<file path="config.mk">
export PLATFORM = asap7
export DESIGN_NAME = qpsk_symbol_scheduler_flat
export DESIGN_NICKNAME = d
export VERILOG_FILES = /design/src/rtl/qpsk_symbol_scheduler_if.sv /design/src/rtl/qpsk_symbol_scheduler.sv /design/src/flat_wrapper.sv
export SDC_FILE = /design/constraint.sdc
export NUM_CORES = 1
export LEC_CHECK = 0
export BUFFER_PORTS_ARGS = -buffer_cell BUFx2_ASAP7_75t_R
export CAP_MARGIN = 5
export CORE_MARGIN = 3
export CORE_UTILIZATION = 30
export CORNER = WC
export CTS_BUF_LIST = BUFx8_ASAP7_75t_R
export DETAILED_ROUTE_END_ITERATION = 10
export SYNTH_ARGS = -nofsm -noshare
export SYNTH_HDL_FRONTEND = slang
export SYNTH_SLANG_ARGS = --single-unit
</file>
<file path="constraint.sdc">
# times in ps, capacitances in fF
create_clock -name clk -period 1055 [get_ports clk]
set_input_delay 0 -clock clk [delete_from_list [all_inputs] [get_ports clk]]
set_output_delay 0 -clock clk [all_outputs]
set_load 5 [all_outputs]
</file>
<file path="src/rtl/qpsk_symbol_scheduler_if.sv">
`default_nettype none
// ============================================================================
// Module   : qpsk_symbol_scheduler_if
// Brief    : Byte-stream handshake between the packet source and the scheduler.
// Revision : 1.0
// ============================================================================
interface qpsk_symbol_scheduler_if;
    logic [7:0] s_data;
    logic       s_valid;
    logic       s_last;
    logic       s_ready;

    modport master (output s_data, output s_valid, output s_last, input  s_ready);
    modport slave  (input  s_data, input  s_valid, input  s_last, output s_ready);
endinterface
`default_nettype wire

</file>
<file path="src/rtl/qpsk_symbol_scheduler.sv">
`default_nettype none
// ============================================================================
// Module   : qpsk_symbol_scheduler
// Brief    : Buffers bytes in a small FIFO and emits one dibit (MSB first) per
//            SYM_LEN-clock symbol to the QPSK modulator. Optional preamble via
//            the QPSK_PREAMBLE_EN macro.
// Revision : 1.0
// ============================================================================
module qpsk_symbol_scheduler #(
    parameter int SYM_LEN      = 120,
    parameter int FIFO_DEPTH   = 4,
    parameter int PREAMBLE_LEN = 8
) (
    input  wire                      clk,
    input  wire                      rst,
    input  wire                      enable,
    qpsk_symbol_scheduler_if.slave   src,
    output logic [1:0]               qpsk_base_data,
    output logic                     sym_strobe,
    output logic                     tx_active,
    output logic                     underrun
);
    localparam int c_cnt_w  = $clog2(SYM_LEN);
    localparam int c_addr_w = $clog2(FIFO_DEPTH);
    localparam int c_pre_w  = $clog2(PREAMBLE_LEN + 1);
    localparam logic [c_cnt_w-1:0]  c_cnt_max  = c_cnt_w'(SYM_LEN - 1);
    localparam logic [c_addr_w:0]   c_depth    = (c_addr_w + 1)'(FIFO_DEPTH);

    if (SYM_LEN < 2 || FIFO_DEPTH < 2 || (FIFO_DEPTH & (FIFO_DEPTH - 1)) != 0 || PREAMBLE_LEN < 1 || c_pre_w < 1) begin : g_param_check
        $error("qpsk_symbol_scheduler: illegal parameter set");
    end

    typedef enum logic [1:0] {
        ST_IDLE     = 2'd0,
`ifdef QPSK_PREAMBLE_EN
        ST_PREAMBLE = 2'd2,
`endif
        ST_DATA     = 2'd1
    } state_t;

    // FIFO storage: {last, data}
    logic [8:0]          r_mem [FIFO_DEPTH];
    logic [c_addr_w-1:0] r_wr_ptr, r_rd_ptr;
    logic [c_addr_w:0]   r_count;
    logic                w_full, w_empty, w_push, w_pop, w_flush;
    logic [8:0]          w_head;

    state_t              r_state, w_nxt_state;
    logic [c_cnt_w-1:0]  r_cnt, w_nxt_cnt;
    logic [1:0]          r_data, w_nxt_data;
    logic                r_strobe, w_nxt_strobe, r_underrun, w_nxt_underrun;
    logic [7:0]          r_byte, w_nxt_byte;
    logic [1:0]          r_idx, w_nxt_idx;
    logic                r_busy, w_nxt_busy, r_last, w_nxt_last, r_done, w_nxt_done;
    logic                w_bnd;
    logic [2:0]          w_sel;
`ifdef QPSK_PREAMBLE_EN
    localparam logic [c_pre_w-1:0] c_pre_last = c_pre_w'(PREAMBLE_LEN - 1);
    logic [c_pre_w-1:0]  r_pre, w_nxt_pre;
`endif

    assign w_full      = (r_count == c_depth);
    assign w_empty     = (r_count == '0);
    assign w_push      = src.s_valid && !w_full;
    assign w_head      = r_mem[r_rd_ptr];
    assign src.s_ready = !w_full;

    assign w_bnd = (r_cnt == c_cnt_max);
    assign w_sel = {~r_idx, 1'b0};

    assign qpsk_base_data = r_data;
    assign sym_strobe     = r_strobe;
    assign underrun       = r_underrun;
    assign tx_active      = (r_state != ST_IDLE);

    always_ff @(posedge clk) begin
        if (w_push && !w_flush) begin
            r_mem[r_wr_ptr] <= {src.s_last, src.s_data};
        end
    end

    always_ff @(posedge clk or posedge rst) begin
        if (rst) begin
            r_wr_ptr <= '0;
            r_rd_ptr <= '0;
            r_count  <= '0;
        end else if (w_flush) begin
            r_wr_ptr <= '0;
            r_rd_ptr <= '0;
            r_count  <= '0;
        end else begin
            if (w_push) r_wr_ptr <= r_wr_ptr + 1'b1;
            if (w_pop)  r_rd_ptr <= r_rd_ptr + 1'b1;
            r_count <= r_count + {{c_addr_w{1'b0}}, w_push} - {{c_addr_w{1'b0}}, w_pop};
        end
    end

    always_ff @(posedge clk or posedge rst) begin
        if (rst) begin
            r_state    <= ST_IDLE;
            r_cnt      <= '0;
            r_data     <= 2'b00;
            r_strobe   <= 1'b0;
            r_underrun <= 1'b0;
            r_byte     <= '0;
            r_idx      <= '0;
            r_busy     <= 1'b0;
            r_last     <= 1'b0;
            r_done     <= 1'b0;
`ifdef QPSK_PREAMBLE_EN
            r_pre      <= '0;
`endif
        end else begin
            r_state    <= w_nxt_state;
            r_cnt      <= w_nxt_cnt;
            r_data     <= w_nxt_data;
            r_strobe   <= w_nxt_strobe;
            r_underrun <= w_nxt_underrun;
            r_byte     <= w_nxt_byte;
            r_idx      <= w_nxt_idx;
            r_busy     <= w_nxt_busy;
            r_last     <= w_nxt_last;
            r_done     <= w_nxt_done;
`ifdef QPSK_PREAMBLE_EN
            r_pre      <= w_nxt_pre;
`endif
        end
    end

    always_comb begin
        w_nxt_state    = r_state;
        w_nxt_cnt      = w_bnd ? '0 : r_cnt + 1'b1;
        w_nxt_data     = r_data;
        w_nxt_strobe   = 1'b0;
        w_nxt_underrun = 1'b0;
        w_nxt_byte     = r_byte;
        w_nxt_idx      = r_idx;
        w_nxt_busy     = r_busy;
        w_nxt_last     = r_last;
        w_nxt_done     = r_done;
        w_pop          = 1'b0;
        w_flush        = 1'b0;
`ifdef QPSK_PREAMBLE_EN
        w_nxt_pre      = r_pre;
`endif
        if (r_state != ST_IDLE && w_bnd && !enable) begin
            // Abort only at a symbol boundary so the current symbol is never truncated
            w_nxt_state = ST_IDLE;
            w_nxt_cnt   = '0;
            w_nxt_data  = 2'b00;
            w_nxt_busy  = 1'b0;
            w_nxt_done  = 1'b0;
            w_flush     = 1'b1;
        end else begin
            case (r_state)
                ST_IDLE: begin
                    w_nxt_cnt  = '0;
                    w_nxt_data = 2'b00;
                    if (enable && !w_empty) begin
                        // Preload the counter so the first symbol loads on the next clock
                        w_nxt_cnt  = c_cnt_max;
                        w_nxt_busy = 1'b0;
                        w_nxt_done = 1'b0;
`ifdef QPSK_PREAMBLE_EN
                        w_nxt_pre   = '0;
                        w_nxt_state = ST_PREAMBLE;
`else
                        w_nxt_state = ST_DATA;
`endif
                    end
                end
`ifdef QPSK_PREAMBLE_EN
                ST_PREAMBLE: begin
                    if (w_bnd) begin
                        w_nxt_strobe = 1'b1;
                        w_nxt_data   = r_pre[0] ? 2'b11 : 2'b00;
                        w_nxt_pre    = r_pre + 1'b1;
                        if (r_pre == c_pre_last) w_nxt_state = ST_DATA;
                    end
                end
`endif
                ST_DATA: begin
                    if (w_bnd) begin
                        if (r_busy) begin
                            w_nxt_strobe = 1'b1;
                            w_nxt_data   = r_byte[w_sel +: 2];
                            w_nxt_idx    = r_idx + 1'b1;
                            if (r_idx == 2'd3) begin
                                w_nxt_busy = 1'b0;
                                w_nxt_done = r_last;
                            end
                        end else if (r_done) begin
                            w_nxt_state = ST_IDLE;
                            w_nxt_cnt   = '0;
                            w_nxt_data  = 2'b00;
                            w_nxt_done  = 1'b0;
                        end else if (!w_empty) begin
                            w_pop        = 1'b1;
                            w_nxt_strobe = 1'b1;
                            w_nxt_data   = w_head[7:6];
                            w_nxt_byte   = w_head[7:0];
                            w_nxt_last   = w_head[8];
                            w_nxt_idx    = 2'd1;
                            w_nxt_busy   = 1'b1;
                        end else begin
                            w_nxt_strobe   = 1'b1;
                            w_nxt_underrun = 1'b1;
                            w_nxt_data     = 2'b00;
                        end
                    end
                end
                default: w_nxt_state = ST_IDLE;
            endcase
        end
    end
endmodule
`default_nettype wire

</file>
<file path="src/flat_wrapper.sv">
// flat-port wrapper written by rule: the top's interface ports become plain ports
module qpsk_symbol_scheduler_flat 
#(
    parameter int SYM_LEN      = 120,
    parameter int FIFO_DEPTH   = 4,
    parameter int PREAMBLE_LEN = 8
)
  (clk, rst, enable, qpsk_base_data, sym_strobe, tx_active, underrun, src_s_data, src_s_valid, src_s_last, src_s_ready);
  qpsk_symbol_scheduler_if src_i ();
  input  wire clk;
  input  wire rst;
  input  wire enable;
  output logic [1:0] qpsk_base_data;
  output logic sym_strobe;
  output logic tx_active;
  output logic underrun;
  input wire logic [$bits(src_i.s_data)-1:0] src_s_data;
  input wire logic [$bits(src_i.s_valid)-1:0] src_s_valid;
  input wire logic [$bits(src_i.s_last)-1:0] src_s_last;
  output wire logic [$bits(src_i.s_ready)-1:0] src_s_ready;
  assign src_i.s_data = src_s_data;
  assign src_i.s_valid = src_s_valid;
  assign src_i.s_last = src_s_last;
  assign src_s_ready = src_i.s_ready;
  qpsk_symbol_scheduler #(.SYM_LEN(SYM_LEN), .FIFO_DEPTH(FIFO_DEPTH), .PREAMBLE_LEN(PREAMBLE_LEN)) u_core (.clk(clk), .rst(rst), .enable(enable), .src(src_i), .qpsk_base_data(qpsk_base_data), .sym_strobe(sym_strobe), .tx_active(tx_active), .underrun(underrun));
endmodule
</file>
; ---- Word-level counts from Yosys, hierarchy flattened
; Memory sizes are Yosys's and may differ from the RTL's.
; Cells that the tools add are included.
[word_totals]
latchBits = 0
elab_cells = 116
output_inout_bits = 6
ram_bits = 36
ff_bits = 33
memories = 1
input_bits = 13
mem_bits_ro = 0
[op_classes]
n_shift = 1
n_div = 0
order_cmp = 0
n_mul = 0
eq_ne = 11
n_reduce_logical = 21
bitwise = 5
mux = 58
addsub = 6
[mem_list]
columns = memory, words, width, read_ports, rd_ports_with_merged_regs, write_ports, line
row1 = u_core.r_mem, 4, 9, 1, 0, 1, qpsk_symbol_scheduler.sv:42  ; logic [8:0] r_mem [FIFO_DEPTH];
[ops]
columns = operator, n
row1 = $mux 7, 6
row2 = $mux 2, 17
row3 = $mux 1, 29
row4 = $pmux 7 s2, 1
row5 = $ne 3x1->1 const B, 3
row6 = $pmux 2 s2, 2
row7 = $reduce_and 4->1, 2
row8 = $shiftx 8x4->2, 1
row9 = $add 7x1->7 const B, 1
row10 = $eq 7x7->1 const B, 1
row11 = $add 2x1->2 const B, 3
row12 = $reduce_and 6->1, 1
row13 = $reduce_bool 2->1, 3
row14 = $logic_and 1x1->1, 5
row15 = $reduce_and 5->1, 1
row16 = $logic_not 1->1, 4
row17 = $ne 4x4->1 const B, 1
row18 = $not 1->1, 4
row19 = $pmux 1 s2, 2
row20 = $add 3x1->3, 1
row21 = $eq 3x3->1 const B, 1
row22 = $logic_not 3->1, 1
row23 = $mux 3, 1
row24 = $ne 3x3->1 const B, 1
row25 = 10 further kinds, 10

; ---- Logic depth before layout (Yosys ltp)
; Gate-level depths: netlist of the first run.
[logic_depth]
depth_word = 9
mapped_depth = 9
depth_no_buf = 8

; ---- Least setup slack after synthesis of the first run
; Ideal clock, no wire load.
[synth_path]
path_type = register -> register
from = reg u_core.r_cnt[0]
to = reg u_core.r_count[2]
arrival_ps = 556.3
setup_time_ps = 34.1
period_less_slack_ps = 590.3
slack_ps = 464.7
n_path_buf = 0
path_stages_with_launch = 9
t_required_ps = 1020.9
path_cell_list = DFFASRHQNx1 -> OR4x2 -> OR4x2 -> OA21x2 -> OR3x1 -> FAx1 -> XNOR2x2 -> XNOR2x2 -> AND2x2
[synth_between]
elab_chain_cells = 6
elab_cells_between_ends = 9
cone_classes = add/sub (1) / eq/ne (1) / mux (5) / reduce/logical (2)
[synth_lines]
columns = element, line
row1 = "start, declared", qpsk_symbol_scheduler.sv:49  ; logic [c_cnt_w-1:0] r_cnt, w_nxt_cnt;
row2 = "start signal, assigned", qpsk_symbol_scheduler.sv:115  ; r_cnt <= w_nxt_cnt;
row3 = $eq 7x7->1 (*), qpsk_symbol_scheduler.sv:68  ; assign w_bnd = (r_cnt == c_cnt_max);
row4 = $mux 1 / $logic_and 1x1->1 (equally long branches), "qpsk_symbol_scheduler.sv:183, qpsk_symbol_scheduler.sv:146"
row5 = $mux 1 / $logic_and 1x1->1 (equally long branches), "qpsk_symbol_scheduler.sv:155, qpsk_symbol_scheduler.sv:146"
row6 = $mux 1, qpsk_symbol_scheduler.sv:146  ; if (r_state != ST_IDLE && w_bnd && !enable) begin
row7 = $sub 3x1->3, qpsk_symbol_scheduler.sv:94  ; r_count <= r_count + {{c_addr_w{1'b0}}, w_push} - {{c_addr_w{1'b0}}, w_pop};
row8 = $mux 3 (*), qpsk_symbol_scheduler.sv:87  ; end else if (w_flush) begin
row9 = "end signal, assigned", qpsk_symbol_scheduler.sv:94
row10 = "end, declared", qpsk_symbol_scheduler.sv:44  ; logic [c_addr_w:0] r_count;
; Every way passes the cells marked *; elsewhere a longest branch is shown, timed or not.
; A chain may end at the register's enable or synchronous reset.

; ---- Final worst setup path of the first run
; Same ends and word-level chain as after synthesis.

==> results by group, run 1 <==
Setup path
  • Worst Setup EP: u_core.r_count[2]$_DFF_PP0_
  • R2r setup slk: 441 ps
  • Worst path arrival time: 662 ps
  • Crit path required time: 1103 ps
  • Critical path peak fanout: 7
  • R2R Path Start: u_core.r_cnt[0]$_DFF_PP0_
  • CP startpoint kind: register
  • R2R Path End: u_core.r_count[2]$_DFF_PP0_
  • Critical Path End Type: register
  • WS Path Type: reg -> reg
  • Critical Path Start: u_core.r_cnt[0]$_DFF_PP0_
  • Reg2reg path depth: 8

Yosys
  • Synth Cell Area: 49.8 sq um
  • Synth Warn #: 1
  • Top cells by area, synth: DFFASRHQNx1 (24%), DFFHQNx1 (21%), NAND2x1 (6.7%)
  • Post-synth ARST share: 47.1%
  • Sequential fraction of the synthesis area: 45.4%
  • Post-Synthesis Cells: 354
  • Flops & latches, synth: 68
  • Avg Synthesized Cell Area: 0.141 sq um
  • Yosys cell types: 33
  • Commonest cells in the netlist: NAND2x1 (38), DFFHQNx1 (36), INVx1 (34)
  • Post-synth top area share: 24.3%
  • Count leader, synth: NAND2x1
  • Ys flop type: DFFHQNx1
  • Top cell type by total area after synthesis: DFFASRHQNx1

Pwr
  • Pwr dens: 4910 nW/um^2
  • Max VDD drop: 1.03 mV
  • Total power: 0.282 mW
  • Lkg Pwr: 586 nW

Placed design
  • DP Area: 53.5 sq um
  • IO buf count: 18
  • DP Cell Count: 481
  • Final Wtd Congestion: 0.536
  • Detailed placer's ending HPWL: 639 um

Floorplanning
  • Die extent in y: 18.9 um
  • Die area: 357 sq um
  • Die Span X: 18.9 um
  • # rows: 46
  • Top Ports: 19
  • Initial Util: 31.2%
  • Core Box Area: 160 sq um

Clocking
  • Setup repair bufs after CTS: 0
  • Clock Latency Late Sink: 78 ps
  • Clock slew at reported path FFs: 24 ps
  • CTS H-tree lvls: 3
  • Post-cts sizing count: 0
  • CTS tree: built
  • CTS Hold Bufs: 22
  • Clock sink count: 68
  • Clk root buf: BUFx8
  • Bufs on Longest Clock Path: 2
  • TritonCTS Buffers: 9

Finish
  • Area delta synth->final: 15.0%
  • N_diodes: 0
  • Share of layout cells above drive strength 1: 38.9%
  • Cell area after layout: 57.3 sq um
  • Nets: 436
  • Final Instance Count excl. Fillers: 519

Global route
  • Routing usage on M4: 1.45%
  • First-pass GRT wire length: 1500 um
  • Largest net degree at the start of global routing: 33
  • GRT M3 Usage: 5.91%
  • Grt total ovfl: 0
  • M2 Use GR: 7.39%
  • Vias in the first global route: 2,959
  • Gr busiest metal: M2
  • Total track usage: 3.22%

Timing
  • RSZ-0062 raised after global routing: false
  • Final period util: 58.2%
  • Slew @ Worst Pin: 224 ps
  • Max-slew headroom: 29.8%
  • Slew Limit Fails: 0
  • Setup Skew: 5.78 ps
  • Setup Viol. Count Final: 0
  • Fmax: 1.63 GHz
  • Final Hold Viols: 0
  • Min cycle time layout: 614 ps
  • Setup TNS: 0 ps

Run
  • Max-Cap Viols: 0

Routing
  • Final wirelength: 935 um
  • Post-route antenna net violation count: 0
  • First-pass DRT Iterations: 4
  • Avg WL per Cell: 1.80 um
  • DRC: 0
  • DRT iter0 DRCs: 64
  • Via-per-instance ratio: 6.29
  • DR vias: 3,266

Hold path
  • Type of the most critical hold path: in -> async

Outcome
  • Status: finished clean
-- layer usage --
| layer | vias to the layer above | wire length [um] |
|---|---|---|
| M1 | 1301 | - |
| M2 | 1829 | 416 |
| M3 | 120 | 428 |
| M4 | 16 | 67 |
| M5 | 0 | 22 |
| M6 | 0 | 0 |
| M7 | - | 0 |
-- metrics by stage --
step	util, %	worst slack (ps)	hold slack (ps)
final	35.9	441	4.88
after global placement	33.5	452	49.1
after CTS	35.9	442	7.45
after floorplan	-	465	17.1
after global routing	35.9	429	13.2
after detailed placement	33.5	446	49.4
-- cells in the final DEF, fill, tap and decap left out, drive strengths merged --
cell type | synthesis | routed
XOR2 | 1 | 1
OR3 | 12 | 12
OR2 | 7 | 7
AO211 | 2 | 2
AO21 | 41 | 41
NAND3 | 1 | 1
DFFHQN | 36 | 36
TIEHI | 1 | 32
BUF | 15 | 51
NOR2 | 22 | 22
NAND2 | 38 | 38
NOR3 | 2 | 2
XNOR2 | 8 | 8
OA21 | 30 | 30
OR5 | 2 | 2
FA | 1 | 1
AND5 | 2 | 2
INV | 34 | 40
DFFASRHQN | 32 | 32
OR4 | 4 | 4
OA211 | 22 | 22
AOI21 | 5 | 5
AND2 | 18 | 18
OAI21 | 3 | 3
AND4 | 3 | 3
AO221 | 1 | 1
AND3 | 9 | 9
AO22 | 2 | 2
-- cell type report --
| type | instances | area [sq um] |
|---|---|---|
| tap | 92 | 2.68 |
| sequential | 68 | 22.6 |
| tie | 32 | 1.40 |
| inverter | 34 | 1.50 |
| clock buffer | 10 | 1.75 |
| clock inverter | 6 | 0.496 |
| timing repair buffer | 41 | 2.99 |
| multi-input combinational | 236 | 23.9 |
| fill | 750 | 102 |
-- report_power, final --
group / internal [mW] / switching, mW
combinational: 0.0658 / 0.0443
sequential: 0.0974 / 0.0226
clock: 0.0272 / 0.0237
total: 0.190 / 0.0906
-- how the worst min path moves through the flow --
stage	to	slack, ps
final	u_core.r_idx[0]$_DFFE_PP0P_	5
after global routing	u_core.qpsk_base_data[0]$_DFFE_PP0P_	13
after CTS	u_core.qpsk_base_data[0]$_DFFE_PP0P_	7
after detailed placement	u_core.r_mem[0][1]$_DFFE_PP_	49
after global placement	u_core.r_mem[0][6]$_DFFE_PP_	49
after floorplan	u_core.r_mem[0][8]$_DFFE_PP_	17
-- cell families after synthesis --
family          Yosys count  synth area share, %
buf+inv                  49                 6.58
flops                    68                 45.4
fa+ha+maj                 1                0.409
xor+xnor                  9                 2.90
other cells               1               0.0877
compound gates          106                 22.6
simple gates            120                 22.0
-- flip-flops by register name, summed over array words and instances, names as in the netlist, 2 cells and up --
signal,count
u_core.r_rd_ptr,2
u_core.r_byte,8
u_core.r_mem,36
u_core.qpsk_base_data,2
u_core.r_idx,2
u_core.r_cnt,7
u_core.r_wr_ptr,2
u_core.r_count,3
-- critical path, cell delays in order, from the launching register on --
cell and delay (ps):
DFFASRHQNx1 119, OR4x2 94, OR4x2 89, OA21x2 49, OR3x1 55, FAx1 42, XNOR2x2 63, XNOR2x2 43
AND2x2 28
(Power assumes the default switching activity.)
==> run 2: changes to the inputs <==
- ABC_AREA: default -> 1
- clock period: 1055 -> 560 ps (I/O delays scaled with it)
==> run 2 against run 1 <==
Clock skew fell by 0.70 ps. Flip-flop and latch count did not move. Power rose by 140%. Area after synthesis rose by 27%. Cell count rose by 18%. Clock power rose by 78%. Sequential power rose by 89%. Critical path type unchanged. Critical endpoint is now u_core.r_byte[6]$_DFFE_PP0P_.
==> results by group, run 2 <==
Outcome
  • Status: finished clean

Setup path
  • CP max stage cell: DFFASRHQNx1
  • Critical path peak fanout: 8
  • CP startpoint kind: register
  • R2R Path End: u_core.r_byte[6]$_DFFE_PP0P_
  • Max stage delay on crit path: 119 ps
  • Most numerous cell on the critical path: INVx1
  • Crit path required time: 600 ps
  • Worst Setup EP: u_core.r_byte[6]$_DFFE_PP0P_
  • R2R Path Start: u_core.r_busy$_DFFE_PP0P_
  • Worst-path cell chain: AND2x2 -> NAND3x1 -> INVx1 -> NAND2x1 -> INVx1 -> OAI21x1
  • Worst path arrival time: 530 ps
  • Critical Path Start: u_core.r_busy$_DFFE_PP0P_
  • Reg2reg path depth: 6
  • R2r setup slk: 71 ps
  • WS Path Type: reg -> reg
  • Critical Path End Type: register

Timing
  • Max-slew headroom: 22.4%
  • Slew Limit Fails: 0
  • Fmax: 2.04 GHz
  • Setup Viol. Count Final: 0
  • Hold slack final: 5.00 ps
  • Final period util: 87.4%
  • Slew @ Worst Pin: 248 ps
  • Setup TNS: 0 ps
  • Min cycle time layout: 489 ps
  • Setup Skew: 5.08 ps
  • Final Hold Viols: 0
  • RSZ-0062 raised after global routing: false

Clocking
  • Clock Latency Late Sink: 76 ps
  • CTS Hold Bufs: 13
  • Clock slew at reported path FFs: 23 ps
  • Bufs on Longest Clock Path: 2
  • CTS H-tree lvls: 3
  • Clk root buf: BUFx8
  • Post-cts sizing count: 0
  • CTS tree: built
  • TritonCTS Buffers: 9
  • Clock sink count: 68
  • Setup repair bufs after CTS: 0

Routing
  • DR vias: 3,772
  • Avg WL per Cell: 1.84 um
  • M3 WL post-DR: 554 um
  • M2 wire length: 476 um
  • Via-per-instance ratio: 6.13
  • First-pass DRT Iterations: 4
  • DRC: 0
  • M4 WL: 77 um
  • DRT iter0 DRCs: 57
  • Post-route antenna net violation count: 0
  • Final wirelength: 1130 um

Yosys
  • Sequential fraction of the synthesis area: 35.7%
  • Top cell type by total area after synthesis: DFFASRHQNx1
  • Yosys cell types: 33
  • Largest family of logic cells by synthesized area: simple AND/OR/NAND/NOR gates
  • Post-synth ARST share: 47.1%
  • Simple-gate portion of the synthesized area: 32.3%
  • Synth Warn #: 1
  • Adder-cell area share of the yosys netlist: 0.322%
  • Avg Synthesized Cell Area: 0.142 sq um
  • Post-synth top area share: 19.2%
  • Post-Synthesis Cells: 446
  • Ys flop type: DFFHQNx1
  • Xor and xnor area share after synthesis: 1.52%
  • Count leader, synth: INVx1
  • Synth Cell Area: 63.3 sq um
  • Commonest cells in the netlist: INVx1 (65), OAI21x1 (58), AO21x1 (55)
  • Compound-Gate Fraction of Synth Area: 20.8%
  • Top cells by area, synth: DFFASRHQNx1 (19%), DFFHQNx1 (17%), OAI21x1 (11%)
  • Flops & latches, synth: 68

Finish
  • N_diodes: 0
  • Share of layout cells above drive strength 1: 26.6%
  • Area delta synth->final: 11.5%
  • Max reg flops: 36
  • Top Registers: u_core.r_mem: 36 flops, u_core.r_byte: 8 flops, u_core.r_cnt: 7 flops
  • Commonest cells after routing, fill and taps aside: INVx1 (68), OAI21x1 (58), AO21x1 (55)
  • Biggest register: u_core.r_mem
  • Filler Cells Inserted: 950
  • Commonest non-fill, non-tap cell in the layout: INVx1
  • Cell area after layout: 70.6 sq um
  • Nets: 520

Global route
  • Grt total ovfl: 0
  • Routing usage on M4: 1.36%
  • Gr busiest metal: M2
  • First-pass GRT wire length: 1850 um
  • Vias in the first global route: 3,653
  • Total track usage: 3.37%
  • GRT M3 Usage: 6.53%
  • Largest net degree at the start of global routing: 38
  • M2 Use GR: 7.66%

Pwr
  • Max VDD drop: 1.97 mV
  • Switching power: 0.284 mW
  • P_int: 0.380 mW
  • Combinational Power Share: 52.3%
  • Switching Share: 42.8%
  • Clock Power Share: 13.6%
  • Flop pwr share: 34.1%
  • Total power: 0.665 mW
  • Pwr dens: 9420 nW/um^2
  • Lkg Pwr: 661 nW

Floorplanning
  • Initial Util: 31.2%
  • Core Box Area: 203 sq um
  • Die Span X: 20.5 um
  • Die area: 421 sq um
  • Die extent in y: 20.5 um
  • Top Ports: 19
  • # rows: 52

Hold path
  • Type of the most critical hold path: in -> async

Run
  • Max-Cap Viols: 0

Placed design
  • Detailed placer's ending HPWL: 815 um
  • IO buf count: 18
  • Final Wtd Congestion: 0.534
  • DP Area: 67.6 sq um
==> run 2: critical path, delay by kind of cell, from the launching register on <==
kind,cells,cell delay [ps]
flops,1,119
buf+inv,2,129
simple gates,3,173
compound gates,1,31
==> run 2: worst min path at each step <==
| stage | from | endpoint | slack (ps) | depth (start not counted) |
|---|---|---|---|---|
| after floorplan | src_s_valid | u_core.r_count[0]$_DFF_PP0_ | 38 | 3 |
| after global placement | src_s_data[2] | u_core.r_mem[0][2]$_DFFE_PP_ | 60 | 3 |
| after detailed placement | src_s_data[7] | u_core.r_mem[0][7]$_DFFE_PP_ | 61 | 3 |
| after CTS | src_s_data[0] | u_core.r_mem[3][0]$_DFFE_PP_ | 3 | 4 |
| after global routing | src_s_data[0] | u_core.r_mem[3][0]$_DFFE_PP_ | 4 | 4 |
| final | rst | u_core.r_cnt[1]$_DFF_PP0_ | 5 | 3 |
==> run 2: routing by layer <==
metal / vias up / share of wire [%]
M5: 0 / 2.1
M3: 117 / 49
M1: 1503 / -
M2: 2124 / 42
M6: 0 / 0
M4: 28 / 6.8
M7: - / 0
==> run 2: layout make-up <==
class	count	area (sq um)	area share [%]
Timing Repair Buffer	44	3.37	4.77
Tap cell	104	3.03	4.30
Tie cell	32	1.40	1.98
Inverter	72	3.32	4.71
Sequential cell	68	22.6	32.1
Multi-Input combinational cell	279	34.8	49.2
Clock buffer	10	1.75	2.48
Clock inverter	6	0.321	0.454
==> run 2: power groups by stage <==
stage               logic (mW)  registers [mW]  clock network [mW]
floorplan                0.321           0.223                   0
global placement         0.344           0.230                   0
detailed placement       0.347           0.230                   0
CTS                      0.351           0.227              0.0923
global route             0.367           0.230              0.0964
finish                   0.347           0.227              0.0906
==> run 2: cell families after synthesis <==
kind of cell	count (synthesis)
and+or+nand+nor	145
xor gates and xnor gates	6
other	1
buffers and inverters	98
adders and majority gates	1
AOI/OAI and AO/OA	127
DFF	68
==> run 2: through the flow <==
step | util, % | std cells | worst slack (ps)
2_1_floorplan | - | 477 | 61.8
3_3_place_gp | 33.3 | 586 | 78.1
3_5_place_dp | 33.3 | 586 | 74.0
4_1_cts | 34.7 | 615 | 70.0
5_1_grt | 34.7 | 615 | 52.1
6_report | 34.7 | 615 | 70.7
